===== src/rtl/stack_pkg.sv =====
// Shared types and constants for the operand-stack sequencer.
// stk_req() gives, per opcode, the pops it needs and whether it pushes a result.
package stack_pkg;

  localparam int STK_W     = 8;
  localparam int STK_DEPTH = 32;

  typedef enum logic [2:0] {
    OP_PUSHI = 3'b000,
    OP_POP   = 3'b001,
    OP_ADD   = 3'b010,
    OP_SUB   = 3'b011,
    OP_AND   = 3'b100,
    OP_OR    = 3'b101,
    OP_NOT   = 3'b110,
    OP_RSVD  = 3'b111
  } stk_op_e;

  typedef enum logic [2:0] {
    S_IDLE, S_POP1, S_TOS1, S_POP2, S_TOS2, S_EXEC, S_PUSH, S_FIN
  } stk_state_e;

  typedef struct packed {
    logic       legal;
    logic [1:0] pops;
    logic       push;
  } stk_req_t;

  function automatic stk_req_t stk_req(input stk_op_e op);
    stk_req_t r;
    r.legal = 1'b1;
    r.pops  = 2'd2;
    r.push  = 1'b1;
    case (op)
      OP_PUSHI: r.pops = 2'd0;
      OP_POP:   begin r.pops = 2'd1; r.push = 1'b0; end
      OP_NOT:   r.pops = 2'd1;
      OP_RSVD:  begin r.legal = 1'b0; r.pops = 2'd0; r.push = 1'b0; end
      default:  ;
    endcase
    return r;
  endfunction

endpackage


===== src/rtl/stack_op_seq_alu.sv =====
// Combinational stack ALU: a is the deeper operand, b the former top.
// Any opcode without an arithmetic meaning passes b through.
module stack_alu
  import stack_pkg::*;
#(
  parameter int W = STK_W
) (
  input  logic [W-1:0] i_a,
  input  logic [W-1:0] i_b,
  input  stk_op_e      i_op,
  output logic [W-1:0] o_result,
  output logic         o_zero
);

  always_comb begin
    o_result = i_b;
    case (i_op)
      OP_ADD:  o_result = i_a + i_b;
      OP_SUB:  o_result = i_a - i_b;
      OP_AND:  o_result = i_a & i_b;
      OP_OR:   o_result = i_a | i_b;
      OP_NOT:  o_result = ~i_b;
      default: o_result = i_b;
    endcase
    o_zero = (o_result == '0);
  end

endmodule


===== src/rtl/stack_op_seq.sv =====
// Expands one stack command into the pop/tos/push strobe sequence of the operand stack.
// States: IDLE accept | POP1,POP2 pop | TOS1,TOS2 read | EXEC capture | PUSH write | FIN done
module stack_op_seq
  import stack_pkg::*;
#(
  parameter int W     = STK_W,
  parameter int DEPTH = STK_DEPTH
) (
  input  logic         clk,
  input  logic         rst,
  input  logic         cmd_valid,
  output logic         cmd_ready,
  input  logic [2:0]   cmd_op,
  input  logic [W-1:0] cmd_imm,
  output logic         done,
  output logic         err,
  output logic [W-1:0] result,
  output logic         zero,
  output logic [5:0]   depth,
  output logic [W-1:0] stk_din,
  output logic         stk_push,
  output logic         stk_pop,
  output logic         stk_tos,
  input  logic [W-1:0] stk_dout
);

  stk_state_e   r_state, w_next;
  stk_op_e      r_op;
  logic [W-1:0] r_imm, r_a, r_b, r_result;
  logic         r_zero, r_err;
  logic [5:0]   r_depth;

  stk_req_t     w_req;
  logic         w_reject, w_binary, w_alu_zero;
  logic [W-1:0] w_alu, w_push_val;

  assign w_req    = stk_req(stk_op_e'(cmd_op));
  // Depth limits are judged at accept, so a rejected command never touches the stack.
  assign w_reject = !w_req.legal
                 || (r_depth < 6'(w_req.pops))
                 || (({1'b0, r_depth} + 7'(w_req.push)) > (7'(DEPTH) + 7'(w_req.pops)));
  assign w_binary = (r_op == OP_ADD) || (r_op == OP_SUB) || (r_op == OP_AND) || (r_op == OP_OR);
  assign w_push_val = (r_op == OP_PUSHI) ? r_imm : w_alu;

  stack_alu #(.W(W)) u_alu (
    .i_a      (r_a),
    .i_b      (r_b),
    .i_op     (r_op),
    .o_result (w_alu),
    .o_zero   (w_alu_zero)
  );

  always_comb begin
    w_next    = r_state;
    cmd_ready = 1'b0;
    stk_pop   = 1'b0;
    stk_tos   = 1'b0;
    stk_push  = 1'b0;
    stk_din   = '0;
    done      = 1'b0;
    err       = 1'b0;
    case (r_state)
      S_IDLE: begin
        cmd_ready = 1'b1;
        if (cmd_valid) w_next = w_reject ? S_FIN : ((w_req.pops == 2'd0) ? S_PUSH : S_POP1);
      end
      S_POP1: begin stk_pop = 1'b1; w_next = S_TOS1; end
      S_TOS1: begin stk_tos = 1'b1; w_next = w_binary ? S_POP2 : S_EXEC; end
      S_POP2: begin stk_pop = 1'b1; w_next = S_TOS2; end
      S_TOS2: begin stk_tos = 1'b1; w_next = S_EXEC; end
      S_EXEC: w_next = (r_op == OP_POP) ? S_FIN : S_PUSH;
      S_PUSH: begin stk_push = 1'b1; stk_din = w_push_val; w_next = S_FIN; end
      S_FIN:  begin done = 1'b1; err = r_err; w_next = S_IDLE; end
      default: w_next = S_IDLE;
    endcase
  end

  always_ff @(posedge clk or posedge rst) begin
    if (rst) begin
      r_state  <= S_IDLE;
      r_op     <= OP_PUSHI;
      r_imm    <= '0;
      r_a      <= '0;
      r_b      <= '0;
      r_result <= '0;
      r_zero   <= 1'b0;
      r_err    <= 1'b0;
      r_depth  <= '0;
    end else begin
      r_state <= w_next;
      if (cmd_ready && cmd_valid) begin
        r_op  <= stk_op_e'(cmd_op);
        r_imm <= cmd_imm;
        r_err <= w_reject;
      end
      // Stack data lands one cycle after each tos strobe: first read is b, second is a.
      if (r_state == S_POP2) r_b <= stk_dout;
      if (r_state == S_EXEC) begin
        if (w_binary) r_a <= stk_dout;
        else          r_b <= stk_dout;
      end
      if (r_state == S_EXEC && r_op == OP_POP) begin
        r_result <= stk_dout;
        r_zero   <= (stk_dout == '0);
      end
      if (r_state == S_PUSH && r_op != OP_PUSHI) begin
        r_result <= w_alu;
        r_zero   <= w_alu_zero;
      end
      if (stk_push)     r_depth <= r_depth + 6'd1;
      else if (stk_pop) r_depth <= r_depth - 6'd1;
    end
  end

  assign result = r_result;
  assign zero   = r_zero;
  assign depth  = r_depth;

endmodule


===== config.mk =====
export PLATFORM = ihp-sg13g2
export DESIGN_NAME = stack_op_seq
export DESIGN_NICKNAME = d
export VERILOG_FILES = /design/src/rtl/stack_pkg.sv /design/src/rtl/stack_op_seq_alu.sv /design/src/rtl/stack_op_seq.sv
export SDC_FILE = /design/constraint.sdc
export NUM_CORES = 1
export LEC_CHECK = 0
export CAP_MARGIN = 20
export CORE_UTILIZATION = 58
export CTS_CLUSTER_SIZE = 4
export DETAILED_ROUTE_END_ITERATION = 7
export DONT_BUFFER_PORTS = 1
export PLACE_DENSITY = 0.89
export SETUP_SLACK_MARGIN = 0.3
export SYNTH_ARGS = -nofsm -noshare
export SYNTH_HDL_FRONTEND = slang
export SYNTH_SLANG_ARGS = --single-unit

===== constraint.sdc =====
create_clock -name clk -period 1.79 [get_ports clk]
set_input_delay 0.179 -clock clk [delete_from_list [all_inputs] [get_ports clk]]
set_output_delay 0.179 -clock clk [all_outputs]
set_load 0.03 [all_outputs]

* Word-level counts from Yosys, hierarchy flattened
Index checks and enable logic that the tools add are counted.
Widths: inputs -> output; s select.
** Storage, ports and cells
- Register bits :: 46
- Output and inout port bits :: 29
** Operators by class
- Eq/ne operators :: 17
- $lt $le $gt $ge :: 2
- Add/sub/neg operators :: 6
- Bitwise gates (word level) :: 3
- Reductions and logical operators :: 23
- Muxes and demuxes :: 26
** Operator list (number)
- $mux 8 :: 7
- $pmux 8 s5 :: 1
- $eq 3x3->1 const B :: 9
- $pmux 3 s8 :: 1
- $logic_not 8->1 :: 2
- $eq 3x2->1 const B :: 4
- $mux 3 :: 4
- $mux 6 :: 2
- $mux 1 :: 10
- $reduce_or 2->1 :: 5
- $eq 3x1->1 const B :: 3
- $logic_not 3->1 :: 3
- $add 8x8->8 :: 1
- $and 8x8->8 :: 1
- $not 8->8 :: 1
- $or 8x8->8 :: 1
- $sub 8x8->8 :: 1
- $add 6x1->7 :: 1
- $add 6x2->7 const A :: 1
- $gt 7x7->1 :: 1
- $add 6x1->6 const B :: 1
- $lt 6x2->1 :: 1
- $sub 6x1->6 const B :: 1
- $logic_or 1x1->1 :: 5
- 7 further kinds :: 10

* Longest topological paths before layout
Gate-level depths: netlist (run 1).
- Word-level depth :: 9
- Gate-level depth with buffers :: 12
- Depth with buffers taken out :: 9

* Cells and area by module
A second synthesis (run 1) with hierarchy kept.
** Unflattened totals
- Cells, all modules :: 409
- Area, all modules :: 6034.0 um^2
** Modules (own cells, without submodules)
- stack_op_seq :: area an instance 4147.2 um^2, sequential area each 2253.5 um^2, cells each 220, instances 1
- stack_alu :: area an instance 1886.7 um^2, sequential area each 0.0 um^2, cells each 189, instances 1

* Worst setup path before layout (run 1)
OpenSTA, ideal clock, no wires.
- Path kind :: reg2out
- Start point :: register r_op[2]
- End point :: output port stk_din[6]
- Cell stages (with the launch flop) :: 13
- Setup slack :: -0.065 ns
- Arrival time :: 1.676 ns
- Cells stage by stage :: dfrbpq_1 buf_16 nand3b_1 buf_4 mux2_1 o21ai_1 a221oi_1 buf_4 o21ai_1 nor4_2 mux2_2 o21ai_1 a21oi_1
** On the way
- Cells in the longest elaborated chain, start to end :: 4
- Elaborated cells on any way between the ends :: 9
- Classes of those cells :: 5 x eq/ne; 3 x mux; 1 x reduce/logical
** RTL lines
- from (decl) :: RTL line stack_op_seq.sv:28 : stk_op_e r_op;
- from (signal assigned) :: RTL line stack_op_seq.sv:92 : r_op <= stk_op_e'(cmd_op);
- $eq 3x3->1 / $eq 3x2->1 (equally long branches) :: RTL line stack_op_seq_alu.sv:17 : case (i_op)
- $pmux 8 s5 :: RTL line stack_op_seq_alu.sv:17
- $mux 8 * :: RTL line stack_op_seq.sv:43 : assign w_push_val = (r_op == OP_PUSHI) ? r_imm : w_alu;
- $mux 8 * :: RTL line stack_op_seq.sv:62 : case (r_state)
- to (decl) :: RTL line stack_op_seq.sv:20 : output logic [W-1:0] stk_din,
Mark *: on every way between the ends. The rest lies on a longest branch, timed or not.

* Final worst setup path (run 1)
Same ends and word-level chain as after synthesis.

==> run metrics, run 1 <==
Setup WS post-layout -0.522 ns; library cells used by synthesis 35; Hold Path Origin stk_dout[1]; post-synth top area cell dfrbpq_1; CTS tree done; share of layout cells above drive strength 1 19.3%; Reg2Reg Depth 17; Via density 8.13; Yosys warnings 1; CORE AREA 10700 sq um; Area growth syn-to-layout 21.5%; Clock Tree Buf Depth 2; first-pass GRT wire length 28300 um; vias 4675; Ant. Diodes 0; Initial DRC Count 607; Post-Syn Area 6450 sq um; Reg-to-Reg Start r_op[2]; Hold Crit Class primary input to flop; Worst slew margin 84.5%; status finished with violations; clk slew on worst S/H paths 0.05 ns; clock buffer count from CTS 9; Layout Skew 0.0185 ns; Die X 140 um; Die Ht 140 um; Initial Utilization 60.1%; Final min period 2.31 ns; crit path max fanout 6; I/O Pins 51; Metal2 wire length 9080 um; ANT nets after route 0; DR WL Metal4 4680 um; failing checks setup timing; Net Count, Synth 468; nets@finish 592; RSZ-0062 raised after global routing true; WP data arrival 2.13 ns; grt total ovfl 0; routed length per instance 38.3 um; worst r2r dst zero; Post-Place Cells 514; total global-route track usage 12.8%; H-Tree Depth 3; Max-Cap Viols 0; final wirelength 22000 um; final hold viol count 0; fmax 0.432 GHz; Finished Core Util 73.0%; highest metal used Metal5; Syn Inst Count 446; input/output buffers 0; Worst-Margin Slew 0.388 ns; crit end category output port; drt first pass iters 6; Tap Count 0; period utilization 129%; number of remaining DRC errors 0; top area cells in the synthesized netlist dfrbpq_1, mux2_1, o21ai_1, nor2_1, nand2_1; cts hold-fix bufs 0; row cnt 27; Syn Area/Cell 14.5 sq um; CTS Sinks 46; vias in the first global route 4034; Slew Limit Fails 0; FF-to-FF setup slack -0.52 ns; Metal3 wire length 8110 um; max-fanout violation count 0; #FFs+latches synth 46; Startpoint Class flop; largest net degree at the start of global routing 9; Non-Filler Instances 575; Root Buffer buf_4; clock latency on the worst-skew pair 0.25 ns; final setup vio count 11; hold path endpoint r_a[1]; sequential share of the synthesized area 35.0%; die footprint 19700 sq um; Hold Path Stages 2; DP HPWL 11300 um; Worst Path Required 1.61 ns; Setup CP Type flop to output port; post-synth top area share 35.0%; RePlAce Congestion 0.539; antenna violations before repair 0
## cell usage after synthesis
cell type,instances
dfrbpq_1,46
buf_16,1
o21ai_1,44
nand2_1,37
nor2b_1,11
a221oi_1,9
inv_1,15
mux2_2,1
nor4_2,3
buf_2,6
mux2_1,30
nor4_1,3
and2_1,8
or4_1,7
xnor2_1,13
and4_1,2
or3_1,1
buf_4,7
nor2_2,1
nor2b_2,1
nor3_2,5
a21oi_1,18
nand3b_1,6
buf_8,3
nand3_1,15
a21o_1,9
nor3_1,20
nand2b_1,15
nand4_1,7
or2_1,7
xor2_1,7
a22oi_1,17
and3_1,4
buf_1,22
nor2_1,45
## worst max-delay path: stages, from the launching register on
cell and delay (ns):
dfrbpq_2 0.19, buf_1 0.07, buf_4 0.10, nor2b_2 0.10
a221oi_1 0.13, or4_1 0.25, nor2b_1 0.11, nor2b_1 0.09
nor4_2 0.23, mux2_2 0.25, o21ai_1 0.18, a21oi_2 0.19
## worst max-delay path by stage
| stage | startpoint | to | slack [ns] |
|---|---|---|---|
| 2_1_floorplan | r_op[2] | stk_din[6] | 0.02 |
| 3_3_place_gp | r_op[2] | stk_din[6] | -0.05 |
| 3_5_place_dp | r_op[2] | stk_din[6] | -0.09 |
| 4_1_cts | r_op[2] | stk_din[6] | -0.36 |
| 5_1_grt | r_op[2] | zero | -0.63 |
| 6_report | r_op[2] | stk_din[6] | -0.52 |
## cell type report
cell class | count | area [sq um]
fillers | 383 | 2890
inverters | 15 | 81.6
flip-flops and latches | 46 | 2270
clock buffers | 14 | 167
repair buffers | 152 | 1500
clock inverters | 2 | 10.9
multi-input cells | 346 | 3800
## layout by cell type (no fill, tap or decap), drive strengths merged, types with 8 or more instances in the layout
cell type  count
nand2b        15
xnor2         13
a21o           9
nor2          46
a221oi         9
buf          166
mux2          31
inv           17
nand2         37
and2           8
nor2b         12
o21ai         44
nor3          25
a21oi         18
nand3         15
a22oi         17
dfrbpq        46
## logic make-up after synthesis
group	share of synthesized area (%)
simple gates	28.4
buf+inv	7.96
mux	8.75
xor+xnor	4.50
compound gates	15.4
flops	35.0
## flip-flops by register name, summed over array words and instances, names as in the netlist
signal   count
r_a          8
r_op         3
depth        6
r_b          8
r_imm        8
r_err        1
result       8
r_state      3
zero         1
## timing repair
action                     4_1_cts  5_1_grt
setup endpoints to repair       27       36
setup buffers                   22       23
resized for setup               33       51
pin swaps                       16       36
## metrics by stage
stage / TNS (ns) / area, sq um / setup WS, ns / hold WS [ns]
floorplan: 0 / 6480 / 0.0212 / 0.275
global placement: -0.107 / 6930 / -0.0477 / 0.280
detailed placement: -0.353 / 6930 / -0.0913 / 0.283
CTS: -2.19 / 7420 / -0.359 / 0.0385
global route: -5.08 / 7830 / -0.631 / 0.0317
finish: -3.69 / 7830 / -0.522 / 0.0502
## layer usage
| layer | vias up | GRT usage, % |
|---|---|---|
| Metal2 | 2110 | 33.2 |
| Metal4 | 41 | 3.85 |
| Metal5 | - | 0.0912 |
| Metal1 | 1858 | - |
| Metal3 | 666 | 16.5 |
Power of run 1 is not shown: default switching activity piles up to over one toggle a cycle in this logic, so the estimate is an artifact.
==> run 2, diff against run 1 <==
--- a/config.mk
+++ b/config.mk
@@ -11,7 +11,7 @@
 export DETAILED_ROUTE_END_ITERATION = 7
 export DONT_BUFFER_PORTS = 1
 export PLACE_DENSITY = 0.89
-export SETUP_SLACK_MARGIN = 0.3
+export SETUP_SLACK_MARGIN = 0.5
 export SYNTH_ARGS = -nofsm -noshare
 export SYNTH_HDL_FRONTEND = slang
 export SYNTH_SLANG_ARGS = --single-unit
==> run 2 against run 1 <==
  * The run still ends with setup timing unresolved
  * Via count fell by 1.5%
  * Sequential share of layout area fell by 0.27 points
  * First-iteration DRC count rose by 33%
  * Design area rose by 1.1%
  * Register-to-register slack improved by 0.18 ns
  * Global-route usage fell by 1.2 points
  * Critical path depth did not move
  * Non-clock buffer count rose by 4
  * Worst hold slack got worse by 0.014 ns
  * Largest cell class unchanged
  * Highest routed layer unchanged
==> run metrics, run 2 (synthesis gave the netlist of run 1 again) <==
status finished with violations (unchanged); failing checks setup timing (unchanged); Via density 7.96 (was 8.13); WP data arrival 2.06 ns (was 2.13 ns); CORE AREA 10700 sq um (unchanged); Initial Utilization 60.1% (unchanged); RSZ-0062 raised after global routing true (unchanged); H-Tree Depth 3 (unchanged); number of remaining DRC errors 0 (unchanged); Final min period 2.24 ns (was 2.31 ns); vias in the first global route 3836 (was 4034); grt total ovfl 0 (unchanged); row cnt 27 (unchanged); period utilization 125% (was 129%); final instance area 7920 sq um (was 7830 sq um); crit path max fanout 8 (was 6); die footprint 19700 sq um (unchanged); Root Buffer buf_4 (unchanged); max-fanout violation count 0 (unchanged); clk slew on worst S/H paths 0.05 ns (about the same); Worst Path Required 1.61 ns (about the same); Initial DRC Count 805 (was 607); Max-Cap Viols 0 (unchanged); Setup WS post-layout -0.448 ns (was -0.522 ns); Placement Cell Area 6840 sq um (was 6930 sq um); Startpoint Class flop (unchanged); RePlAce Congestion 0.527 (was 0.539); Worst slew margin 88.7% (was 84.5%); Ant. Diodes 0 (unchanged); Area growth syn-to-layout 22.8% (was 21.5%); Slew Limit Fails 0 (unchanged); antenna violations before repair 0 (unchanged); most frequent cells in the layout buf_1, o21ai_1, dfrbpq_1 (unchanged); cts hold-fix bufs 0 (unchanged); drt first pass iters 5 (was 6); CTS tree done (unchanged); first-pass GRT wire length 26100 um (was 28300 um); Layout Skew 0.0125 ns (was 0.0185 ns); final setup vio count 12 (was 11); clock latency on the worst-skew pair 0.25 ns (about the same); Die Ht 140 um (unchanged); I/O Pins 51 (unchanged); largest net degree at the start of global routing 9 (unchanged); routed length per instance 35.5 um (was 38.3 um); Clock Tree Buf Depth 2 (unchanged); DP HPWL 11100 um (was 11300 um); Die X 140 um (unchanged); fmax 0.447 GHz (was 0.432 GHz); ANT nets after route 0 (unchanged); Worst-Margin Slew 0.282 ns (was 0.388 ns); commonest non-fill, non-tap cell in the layout buf_1 (unchanged); nets@finish 596 (was 592); final hold viol count 0 (unchanged); input/output buffers 0 (unchanged); crit end category output port (unchanged); CTS Sinks 46 (unchanged); final wirelength 20600 um (was 22000 um); total global-route track usage 11.6% (was 12.8%); vias 4607 (was 4675); Tap Count 0 (unchanged); clock buffer count from CTS 9 (unchanged); Hold Crit Class primary input to flop (unchanged); share of layout cells above drive strength 1 20.7% (was 19.3%); Setup CP Type flop to output port (unchanged)
## run 2: path summary, 6_finish.rpt
check,start,to,slack [ns],cells past startpoint
worst max-delay path,r_b[1],stk_din[6],-0.45,11
worst min-delay path,stk_dout[3],r_a[3],0.04,2
worst max register to register,r_op[2],zero,-0.34,14
worst min register to register,r_err,r_err,0.33,1
max in group asynchronous,rst,depth[0],0.97,3
min in group asynchronous,rst,result[7],0.22,1
## run 2: metrics by stage
stage	hold WS (ns)	instances	setup TNS [ns]	util (%)	worst slack [ns]
after global routing	0.0307	579	-4.09	73.8	-0.520
after global placement	0.280	503	-0.110	63.8	-0.0370
after detailed placement	0.285	503	-0.590	63.8	-0.115
after floorplan	0.275	446	0	-	0.0212
after CTS	0.0388	549	-1.40	69.9	-0.315
final	0.0359	579	-3.11	73.8	-0.448
## run 2: critical path: stages, from the launching register on
cell and delay [ns]:
dfrbpq_2 0.23, nor4_2 0.18, a221oi_1 0.13, buf_1 0.11, nor3_2 0.13, buf_2 0.11
a22oi_1 0.08, nor4_2 0.16, buf_2 0.14, mux2_2 0.20, o21ai_1 0.16, a21oi_2 0.17
## run 2: routing by layer
metal	GRT usage [%]	vias to the layer above	routed length, um
Metal1	-	1864	-
Metal4	2.81	43	4120
Metal5	0	-	336
Metal3	15.7	609	7660
Metal2	29.9	2091	8440
## run 2: layout make-up
cell class              instances  area (sq um)
multi-input cells             346          3860
fillers                       346          2810
flip-flops and latches         46          2270
repair buffers                156          1530
clock buffers                  14           167
inverters                      15          81.6
clock inverters                 2          10.9
## run 2: repair_timing
item                                    in CTS  in global routing
resized for setup                           52                 36
pin swaps                                   30                 32
setup buffers                               30                 30
endpoints found under the setup margin      38                 38
Power of run 2 is left out for the same reason.
==> run 3, diff against run 2 <==
--- a/config.mk
+++ b/config.mk
@@ -6,11 +6,11 @@
 export NUM_CORES = 1
 export LEC_CHECK = 0
 export CAP_MARGIN = 20
-export CORE_UTILIZATION = 58
+export CORE_UTILIZATION = 43
 export CTS_CLUSTER_SIZE = 4
 export DETAILED_ROUTE_END_ITERATION = 7
 export DONT_BUFFER_PORTS = 1
-export PLACE_DENSITY = 0.89
+export PLACE_DENSITY = 0.72
 export SETUP_SLACK_MARGIN = 0.5
 export SYNTH_ARGS = -nofsm -noshare
 export SYNTH_HDL_FRONTEND = slang
==> run 3 against run 2 <==
  * The run still ends with setup timing unresolved
  * Core utilization decreased by 21 points
  * Design area decreased by 1.1%
  * Clock skew is essentially flat
  * Die area is 26% higher
  * Critical path depth increased by 1
  * Highest routed layer unchanged
==> run metrics, run 3 (synthesis gave the netlist of run 1 again) <==
status finished with violations (unchanged); failing checks setup timing (unchanged); routed length per instance 26.5 um (was 35.5 um); Setup WS post-layout -0.364 ns (was -0.448 ns); fillcell total 835 (was 346); first-pass GRT wire length 23400 um (was 26100 um); Ant. Diodes 0 (unchanged); Root Buffer buf_4 (unchanged); Die X 157 um (was 140 um); I/O Pins 51 (unchanged); clk slew on worst S/H paths 0.06 ns (was 0.05 ns); Startpoint Class flop (unchanged); final wirelength 15600 um (was 20600 um); clock buffer count from CTS 9 (unchanged); RSZ-0062 raised after global routing true (unchanged); Die Ht 157 um (was 140 um); row cnt 32 (was 27); CORE AREA 14700 sq um (was 10700 sq um); share of layout cells above drive strength 1 19.1% (was 20.7%); Worst-Margin Slew 0.316 ns (was 0.282 ns); WP data arrival 1.98 ns (was 2.06 ns); DR WL Metal4 1200 um (was 4120 um); CTS tree done (unchanged); fmax 0.464 GHz (was 0.447 GHz); Max-Cap Viols 0 (unchanged); Setup CP Type flop to output port (unchanged); highest metal used Metal5 (unchanged); die footprint 24800 sq um (was 19700 sq um); Area growth syn-to-layout 21.4% (was 22.8%); H-Tree Depth 3 (unchanged); Initial Utilization 43.7% (was 60.1%); most frequent CP cell o21ai_1; Initial DRC Count 240 (was 805); Metal3 wire length 6300 um (was 7660 um); Slew Limit Fails 0 (unchanged); grt total ovfl 0 (unchanged); Final min period 2.15 ns (was 2.24 ns); max-fanout violation count 0 (unchanged); Tap Count 0 (unchanged); clock latency on the worst-skew pair 0.24 ns (was 0.25 ns); drt first pass iters 4 (was 5); period utilization 120% (was 125%); Worst slew margin 87.4% (was 88.7%); largest net degree at the start of global routing 9 (unchanged); Critical-path top delay cell mux2_2 (was dfrbpq_2); RePlAce Congestion 0.522 (was 0.527); CP cell instances nand3b_1 > buf_4 > buf_1 > mux2_1 > o21ai_1 > a221oi_1 > buf_2 > o21ai_1 > nor4_2 > mux2_2 > o21ai_1 > a21oi_2 (was nor4_2 > a221oi_1 > buf_1 > nor3_2 > buf_2 > a22oi_1 > nor4_2 > buf_2 > mux2_2 > o21ai_1 > a21oi_2); final hold viol count 0 (unchanged); commonest non-fill, non-tap cell in the layout buf_1 (unchanged); final setup vio count 11 (was 12); DP HPWL 11600 um (was 11100 um); crit end category output port (unchanged); Layout Skew 0.0126 ns (was 0.0125 ns); crit path max fanout 6 (was 8); Worst Path Required 1.61 ns (about the same); Via density 6.60 (was 7.96); vias 3873 (was 4607); Hold Slack 0.0320 ns (was 0.0359 ns); Metal2 wire length 8070 um (was 8440 um); ANT nets after route 0 (unchanged); input/output buffers 0 (unchanged); Clock Tree Buf Depth 2 (unchanged); vias in the first global route 3559 (was 3836); CTS Sinks 46 (unchanged); most frequent cells in the layout buf_1, o21ai_1, nor2_1 (was buf_1, o21ai_1, dfrbpq_1); CP peak stage delay 0.24 ns (was 0.23 ns); antenna violations before repair 0 (unchanged); cts hold-fix bufs 0 (unchanged); Hold Crit Class primary input to flop (unchanged); number of remaining DRC errors 0 (unchanged); total global-route track usage 8.30% (was 11.6%); nets@finish 604 (was 596)
[run 3: cell count changes in the layout (fill, tap and decap cells not counted), moves of 3 or more]
| cell | before | now |
|---|---|---|
| a21oi_2 | 8 | 5 |
| nor3_1 | 11 | 14 |
| nor2_2 | 12 | 6 |
| a21oi_1 | 10 | 13 |
| buf_16 | 3 | 0 |
| dfrbpq_1 | 36 | 32 |
| nor3_2 | 14 | 11 |
| nor2_1 | 34 | 40 |
| dfrbpq_2 | 10 | 14 |
| buf_1 | 109 | 118 |
[run 3: what timing repair did]
action,CTS,global route
setup buffers,33,26
endpoints found under the setup margin,29,36
hold endpoints to repair,0,0
pin swaps,26,35
gates resized for setup,32,44
[run 3: final cells by class]
class,count,area [sq um],area share [%]
timing repair buffer,164,1490,19.1
multi-input combinational,346,3800,48.5
sequential,46,2280,29.1
clock buffer,14,167,2.13
clock inverter,2,10.9,0.139
inverter,15,85.3,1.09
[run 3: through the flow]
stage / worst slack, ns / instances / instance area (sq um) / util, % / setup TNS [ns]
after floorplan: 0.0212 / 446 / 6540 / - / 0
after global placement: -0.0553 / 512 / 6900 / 46.8 / -0.127
after detailed placement: -0.132 / 512 / 6900 / 46.8 / -0.629
after CTS: -0.319 / 561 / 7430 / 50.4 / -1.92
after global routing: -0.504 / 587 / 7830 / 53.1 / -4.21
final: -0.364 / 587 / 7830 / 53.1 / -2.75
[run 3: final timing paths]
kind                              end        start  slack (ns)  cells after the start
setup / recovery           stk_din[6]      r_op[2]       -0.36                     12
hold / removal                 r_a[3]  stk_dout[3]        0.03                      2
setup reg to reg                 zero       r_b[1]       -0.34                     18
hold reg to reg              r_imm[3]     r_imm[3]        0.33                      1
max in group asynchronous     r_op[0]          rst        1.14                      3
min in group asynchronous    r_imm[6]          rst        0.17                      1
[run 3: critical path, delay by kind of cell (launching register included)]
kind                   cells  cell delay, ns
muxes                      2            0.33
buffers and inverters      3            0.33
AOI/OAI and AO/OA          5            0.60
and+or+nand+nor            2            0.28
DFF                        1            0.19
[run 3: layer usage]
layer / GRT usage (%) / vias up
Metal4: 0.535 / 2
Metal1: - / 1881
Metal2: 21.4 / 1779
Metal5: 0 / -
Metal3: 12.4 / 211
Power of run 3 is left out for the same reason.
